$ cat config.mk
export PLATFORM = ihp-sg13g2
export DESIGN_NAME = bcd_entry_reg
export DESIGN_NICKNAME = d
export VERILOG_FILES = /design/src/rtl/bcd_pkg.sv /design/src/rtl/bcd_mem_scan.sv /design/src/rtl/bcd_entry_reg.sv
export SDC_FILE = /design/constraint.sdc
export NUM_CORES = 1
export LEC_CHECK = 0
export ABC_AREA = 1
export BUFFER_PORTS_ARGS = -buffer_cell sg13g2_buf_2
export CELL_PAD_IN_SITES_DETAIL_PLACEMENT = 1
export CELL_PAD_IN_SITES_GLOBAL_PLACEMENT = 1
export CORE_MARGIN = 20
export CORE_UTILIZATION = 43
export CTS_BUF_LIST = sg13g2_buf_8
export CTS_CLUSTER_DIAMETER = 80
export DETAILED_ROUTE_END_ITERATION = 10
export PLACE_DENSITY = 0.89
export SYNTH_ARGS = -nofsm -noshare
export SYNTH_HDL_FRONTEND = slang
export SYNTH_SLANG_ARGS = --single-unit
$ cat constraint.sdc
create_clock -name clock -period 2.1 [get_ports clock]
set_clock_uncertainty 0.2 [all_clocks]
set_input_delay 0.42 -clock clock [delete_from_list [all_inputs] [get_ports clock]]
set_output_delay 0.42 -clock clock [all_outputs]
set_load 0.01 [all_outputs]
$ cat src/rtl/bcd_pkg.sv
// bcd_pkg: shared nibble codes, entry state encoding and digit test
package bcd_pkg;
  localparam logic [3:0] BLANK = 4'hF;
  localparam logic [3:0] MINUS = 4'hE;
  typedef enum logic [1:0] {EMPTY, ENTRY, FULL, RECALLED} state_t;
  function automatic logic is_bcd(input logic [3:0] nibble);
    return nibble <= 4'd9;
  endfunction
endpackage

$ cat src/rtl/bcd_mem_scan.sv
// bcd_mem_scan: validates a stored display word and extracts its sign and digit count
module bcd_mem_scan
  import bcd_pkg::*;
#(
  parameter int DIGITS = 8,
  parameter logic [3:0] BLANK = bcd_pkg::BLANK,
  parameter logic [3:0] MINUS = bcd_pkg::MINUS
) (
  input  logic [4*DIGITS-1:0]         mem,
  output logic                        valid,
  output logic                        negative,
  output logic [$clog2(DIGITS+1)-1:0] count
);
  localparam int CW = $clog2(DIGITS+1);
  logic [3:0] nib;
  always_comb begin
    valid = 1'b1;
    negative = 1'b0;
    count = '0;
    nib = '0;
    for (int i = 0; i < DIGITS; i++) begin
      nib = mem[4*i +: 4];
      if (is_bcd(nib)) begin
        count = CW'(i + 1);
        valid = valid && !negative;
      end else if (nib == MINUS) begin
        valid = valid && !negative;
        negative = 1'b1;
      end else if (nib != BLANK) begin
        valid = 1'b0;
      end
    end
  end
endmodule

$ cat src/rtl/bcd_entry_reg.sv
// bcd_entry_reg: keypad BCD entry register with edit commands and validated memory recall
module bcd_entry_reg
  import bcd_pkg::*;
#(
  parameter int DIGITS = 8,
  parameter logic [3:0] BLANK = bcd_pkg::BLANK,
  parameter logic [3:0] MINUS = bcd_pkg::MINUS
) (
  input  logic                        clock,
  input  logic                        reset_n,
  input  logic [3:0]                  digit,
  input  logic                        load,
  input  logic                        bksp,
  input  logic                        clear,
  input  logic                        neg_toggle,
  input  logic                        dp_set,
  input  logic                        load_mem,
  input  logic [4*DIGITS-1:0]         mem,
  output logic [4*DIGITS-1:0]         bcdreg,
  output logic [$clog2(DIGITS+1)-1:0] count,
  output logic                        negative,
  output logic                        dp_valid,
  output logic [$clog2(DIGITS+1)-1:0] dp_pos,
  output logic                        full,
  output logic                        error
);
  localparam int W = 4*DIGITS;
  localparam int CW = $clog2(DIGITS+1);
  localparam logic [CW-1:0] ONE = CW'(1);
  localparam logic [CW-1:0] MAXC = CW'(DIGITS);
  localparam logic [W-1:0] ALL_BLANK = {DIGITS{BLANK}};
  state_t state, state_n;
  logic [W-1:0] store, store_n;
  logic [CW-1:0] count_n, dp_pos_n, cap, cap_n, scan_count;
  logic negative_n, dp_valid_n, error_n, hold, recall, scan_valid, scan_neg;
  bcd_mem_scan #(.DIGITS(DIGITS), .BLANK(BLANK), .MINUS(MINUS)) u_scan (
    .mem(mem),
    .valid(scan_valid),
    .negative(scan_neg),
    .count(scan_count)
  );
  assign cap = negative ? MAXC - ONE : MAXC;
  always_ff @(posedge clock or negedge reset_n) begin
    if (!reset_n) begin
      state <= EMPTY;
      store <= ALL_BLANK;
      count <= '0;
      negative <= 1'b0;
      dp_valid <= 1'b0;
      dp_pos <= '0;
      error <= 1'b0;
    end else begin
      state <= state_n;
      store <= store_n;
      count <= count_n;
      negative <= negative_n;
      dp_valid <= dp_valid_n;
      dp_pos <= dp_pos_n;
      error <= error_n;
    end
  end
  always_comb begin
    store_n = store;
    count_n = count;
    negative_n = negative;
    dp_valid_n = dp_valid;
    dp_pos_n = dp_pos;
    error_n = 1'b0;
    hold = 1'b0;
    recall = 1'b0;
    if (clear) begin
      store_n = ALL_BLANK;
      count_n = '0;
      negative_n = 1'b0;
      dp_valid_n = 1'b0;
      dp_pos_n = '0;
    end else if (load_mem) begin
      if (!scan_valid) error_n = 1'b1;
      else begin
        store_n = mem;
        count_n = scan_count;
        negative_n = scan_neg;
        dp_valid_n = 1'b0;
        dp_pos_n = '0;
        recall = mem != ALL_BLANK;
      end
    end else if (bksp) begin
      if (dp_valid && dp_pos == '0) dp_valid_n = 1'b0;
      else if (count != '0) begin
        store_n = {BLANK, store[W-1:4]};
        count_n = count - ONE;
        dp_pos_n = dp_valid ? dp_pos - ONE : dp_pos;
        negative_n = negative && count != ONE;
      end
    end else if (neg_toggle) begin
      if (count != '0 && !negative && count == MAXC) error_n = 1'b1;
      else if (count != '0) negative_n = !negative;
    end else if (dp_set) begin
      if (dp_valid || count == cap) error_n = 1'b1;
      else begin
        if (count == '0) begin
          store_n = {store[W-5:0], 4'd0};
          count_n = ONE;
        end
        dp_valid_n = 1'b1;
        dp_pos_n = '0;
      end
    end else if (load) begin
      if (!is_bcd(digit)) error_n = 1'b1;
      else if (state == RECALLED) begin
        store_n = {{(DIGITS-1){BLANK}}, digit};
        count_n = ONE;
        negative_n = 1'b0;
        dp_valid_n = 1'b0;
        dp_pos_n = '0;
      end else if (count == cap) error_n = 1'b1;
      else if (digit != 4'd0 || count != '0 || dp_valid) begin
        store_n = {store[W-5:0], digit};
        count_n = count + ONE;
        dp_pos_n = dp_valid ? dp_pos + ONE : dp_pos;
      end
    end else begin
      hold = 1'b1;
    end
    cap_n = negative_n ? MAXC - ONE : MAXC;
    state_n = (hold || error_n) ? state : recall ? RECALLED :
              count_n == '0 ? EMPTY : count_n == cap_n ? FULL : ENTRY;
  end
  always_comb begin
    full = count == cap;
    bcdreg = ALL_BLANK;
    for (int i = 0; i < DIGITS; i++)
      bcdreg[4*i +: 4] = CW'(i) < count ? store[4*i +: 4] :
                         (CW'(i) == count && negative) ? MINUS : BLANK;
  end
endmodule

==> metrics.yaml <==
gp_congestion: 0.535
seq_area_frac_synth_pct: 31.2
fin_crit_sh_pct: 108
min_period_ns: 2.26
drive_above_1_share_pct: 29.3
area_growth_pct: 31.8
grt_max_degree: 9
cts_buffers: 9
synth_area_leaders: "dfrbpq_1 (31%), nand2_1 (11%), inv_1 (7.6%)"
cts_hold_buf: 0
cts_tree: "built"
globalRouteOverflowTotal: 0
drv_fanout: 0
synthCells: 586
cp-start-kind: "input port"
cts-root-buf: "buf_8"
grt_pass1_vias: 4776
grt_pass1_wl_mm: 33.7
rsz0062_at_grt: "yes"
dieArea_mm2: 0.0283
clock_latency_ns: 0.18
fill_cells: 1213
drv_cap: 0
path_max_fanout: 4
drtAntennaViolNets: 0
critPathTopFamily: "simple AND/OR/NAND/NOR gates"
yosys.area.top_type: "dfrbpq_1"
avgSynthCellArea_um2: 12.1
slew_headroom_pct: 85.8
power-per-cell-area_mw_per_mm2: 292
port_buffers: 87
clockBufferDepth: 2
crit_path_end_kind: "flop"
synth_most_common_cell: "nand2_1"
peakVddDrop_v: 0.00649
start_util_pct: 44.4
pre_cts_slack_ns: -0.319
viasPerCell: 6.29
drtIter0Drc: 383
htreeDepth: 3
synthFlopType: "dfrbpq_1"
setup-tns-final_ns: -3.39
criticalPathCategory: "input port to flop"
yosysTopAreaCellShare_pct: 31.2
crit_buf_inv: 5
syn_area_mm2: 0.00707
yosysWarnings: 1
ys_seq_elements: 45
routed_wl_mm: 24.2
path_cells: "buf_16 > buf_2 > inv_1 > a21oi_2 > nand2b_1 > nand3_1 > nor2_2 > nand2_2 > a21oi_2 > buf_1 > nand3_1 > nand3_1 > nor2_1 > nor2_2 > buf_1 > nand4_1 > nand2_2 > a21oi_2"
syn-num-nets: 630
core-area_mm2: 0.0159
worstMarginPinSlew_ns: 0.357
cp.arrival_ns: 2.12
hold-worst-slack_ns: 0.108
cpPeakStageDelay_ns: 0.17
setup_viol: 38
drc: 0
cts_sinks: 45
die_w_um: 168
hp-class: "flop to flop"
antenna_cells: 0
critPathRequiredTime_ns: 1.96
wl_metal3_mm: 9.46
fmax_ghz: 0.442
violations: "negative setup slack"
first_pass_iters: 5
grtUsageTotal_pct: 10.5
floorplan.io_pins: 88
wl_metal2_mm: 12.7
die_h_um: 168
crit_slowest_cell: "nand3_1"
rows: 33
cts.reportedPaths.clkPinSlew_ns: 0.03
outcome: "finished, violations left"
power.leakage_nw: 372
wl_metal4_mm: 2.01
yosysUniqueCellTypes: 31
nNetsFinal: 848
wl_per_cell_um: 30.0
place_hpwl_mm: 18.6
timing.reg2reg.setup_slack_ns: -0.04
antenna_found_initial: 0
vias: 5063
fin_ws_ns: -0.161
hold_violations: 0
taps: 0
synthTopCellsByCount: "nand2_1 (103), inv_1 (98), o21ai_1 (57)"
finalMaxSlewViolations: 0
power by group:
part	total [W]	switching [W]	internal (W)
Clock	0.000558	0.000239	0.000319
Sequential	0.00143	0.0000933	0.00134
Combinational	0.000731	0.000425	0.000306
final timing paths:
path,start,end,cells after the start
worst max-delay path,mem[3],state[0]$_DFFE_PN0N_,18
worst min-delay path,state[1]$_DFFE_PN0N_,state[1]$_DFFE_PN0N_,2
worst max register to register,count[3]$_DFF_PN0_,store[30]$_DFFE_PN1P_,14
worst min register to register,state[1]$_DFFE_PN0N_,state[1]$_DFFE_PN0N_,2
max in group asynchronous,reset_n,error$_DFF_PN0_,3
min in group asynchronous,reset_n,store[21]$_DFFE_PN1P_,1
registers in the layout, indices dropped and copies added (netlist names):
name	flops
store	32
dp_pos	4
error	1
state	2
dp_valid	1
negative	1
count	4
timing repair:
item,CTS,global route
cloned,0,0
setup buffers,3,16
resized for setup,14,51
pin swaps,9,27
hold endpoints to repair,0,0
endpoints found under the setup margin,29,38
logic make-up after synthesis:
| kind of cell | after synthesis | synth area share, % |
|---|---|---|
| AOI/OAI and AO/OA | 155 | 23.0 |
| xor gates and xnor gates | 6 | 1.23 |
| buffers and inverters | 125 | 13.0 |
| DFF | 45 | 31.2 |
| muxes | 5 | 1.28 |
| and+or+nand+nor | 250 | 30.3 |
final cells by class:
cell class	count	area [µm²]	area share [%]
clock buffer	9	212	2.28
clock inverter	3	16.3	0.175
inverter	105	606	6.51
multi-input combinational	416	4060	43.6
sequential	45	2200	23.7
timing repair buffer	227	2210	23.8
worst reg2reg max path, stage by stage, from the launching register on:
cell and delay (ns):
dfrbpq_1 0.29, nor2_2 0.09, nand2_1 0.10, nor2_1 0.10, nor2_1 0.17, nand2_1 0.12, a21oi_1 0.12, o21ai_1 0.10
a21oi_2 0.10, nand2_2 0.06, a21oi_2 0.09, nand2_2 0.13, buf_8 0.12, buf_4 0.09, o21ai_1 0.11
through the flow:
step                      cell area, µm²  utilization [%]  power [W]  std cells
after global placement              8510             53.4    0.00201        775
after global routing                9310             58.5    0.00282        805
after CTS                           8820             55.4    0.00261        790
final                               9310             58.5    0.00272        805
after detailed placement            8510             53.4    0.00205        775
after floorplan                     7070                -    0.00181        586
cells in the final DEF (no fill, tap or decap), drive strengths merged:
| master | Yosys | layout |
|---|---|---|
| nand2b | 4 | 4 |
| nand2 | 114 | 114 |
| a21o | 1 | 1 |
| a221oi | 1 | 1 |
| nor3 | 9 | 9 |
| a21oi | 57 | 57 |
| buf | 20 | 236 |
| xnor2 | 5 | 5 |
| a22oi | 39 | 39 |
| nor2b | 7 | 7 |
| or2 | 1 | 1 |
| nor2 | 77 | 77 |
| nor4 | 5 | 5 |
| xor2 | 1 | 1 |
| nand3 | 22 | 22 |
| nand4 | 8 | 8 |
| o21ai | 57 | 57 |
| dfrbpq | 45 | 45 |
| and2 | 3 | 3 |
| mux2 | 5 | 5 |
| inv | 105 | 108 |
metal layers:
layer | GRT usage, % | vias up | share of wire [%]
Metal5 | 0 | - | 0
Metal2 | 28.0 | 2407 | 53
Metal1 | - | 2384 | -
Metal3 | 14.9 | 272 | 39
Metal4 | 0.661 | 0 | 8.3
No activity file was read; power rests on OpenSTA's default activity.
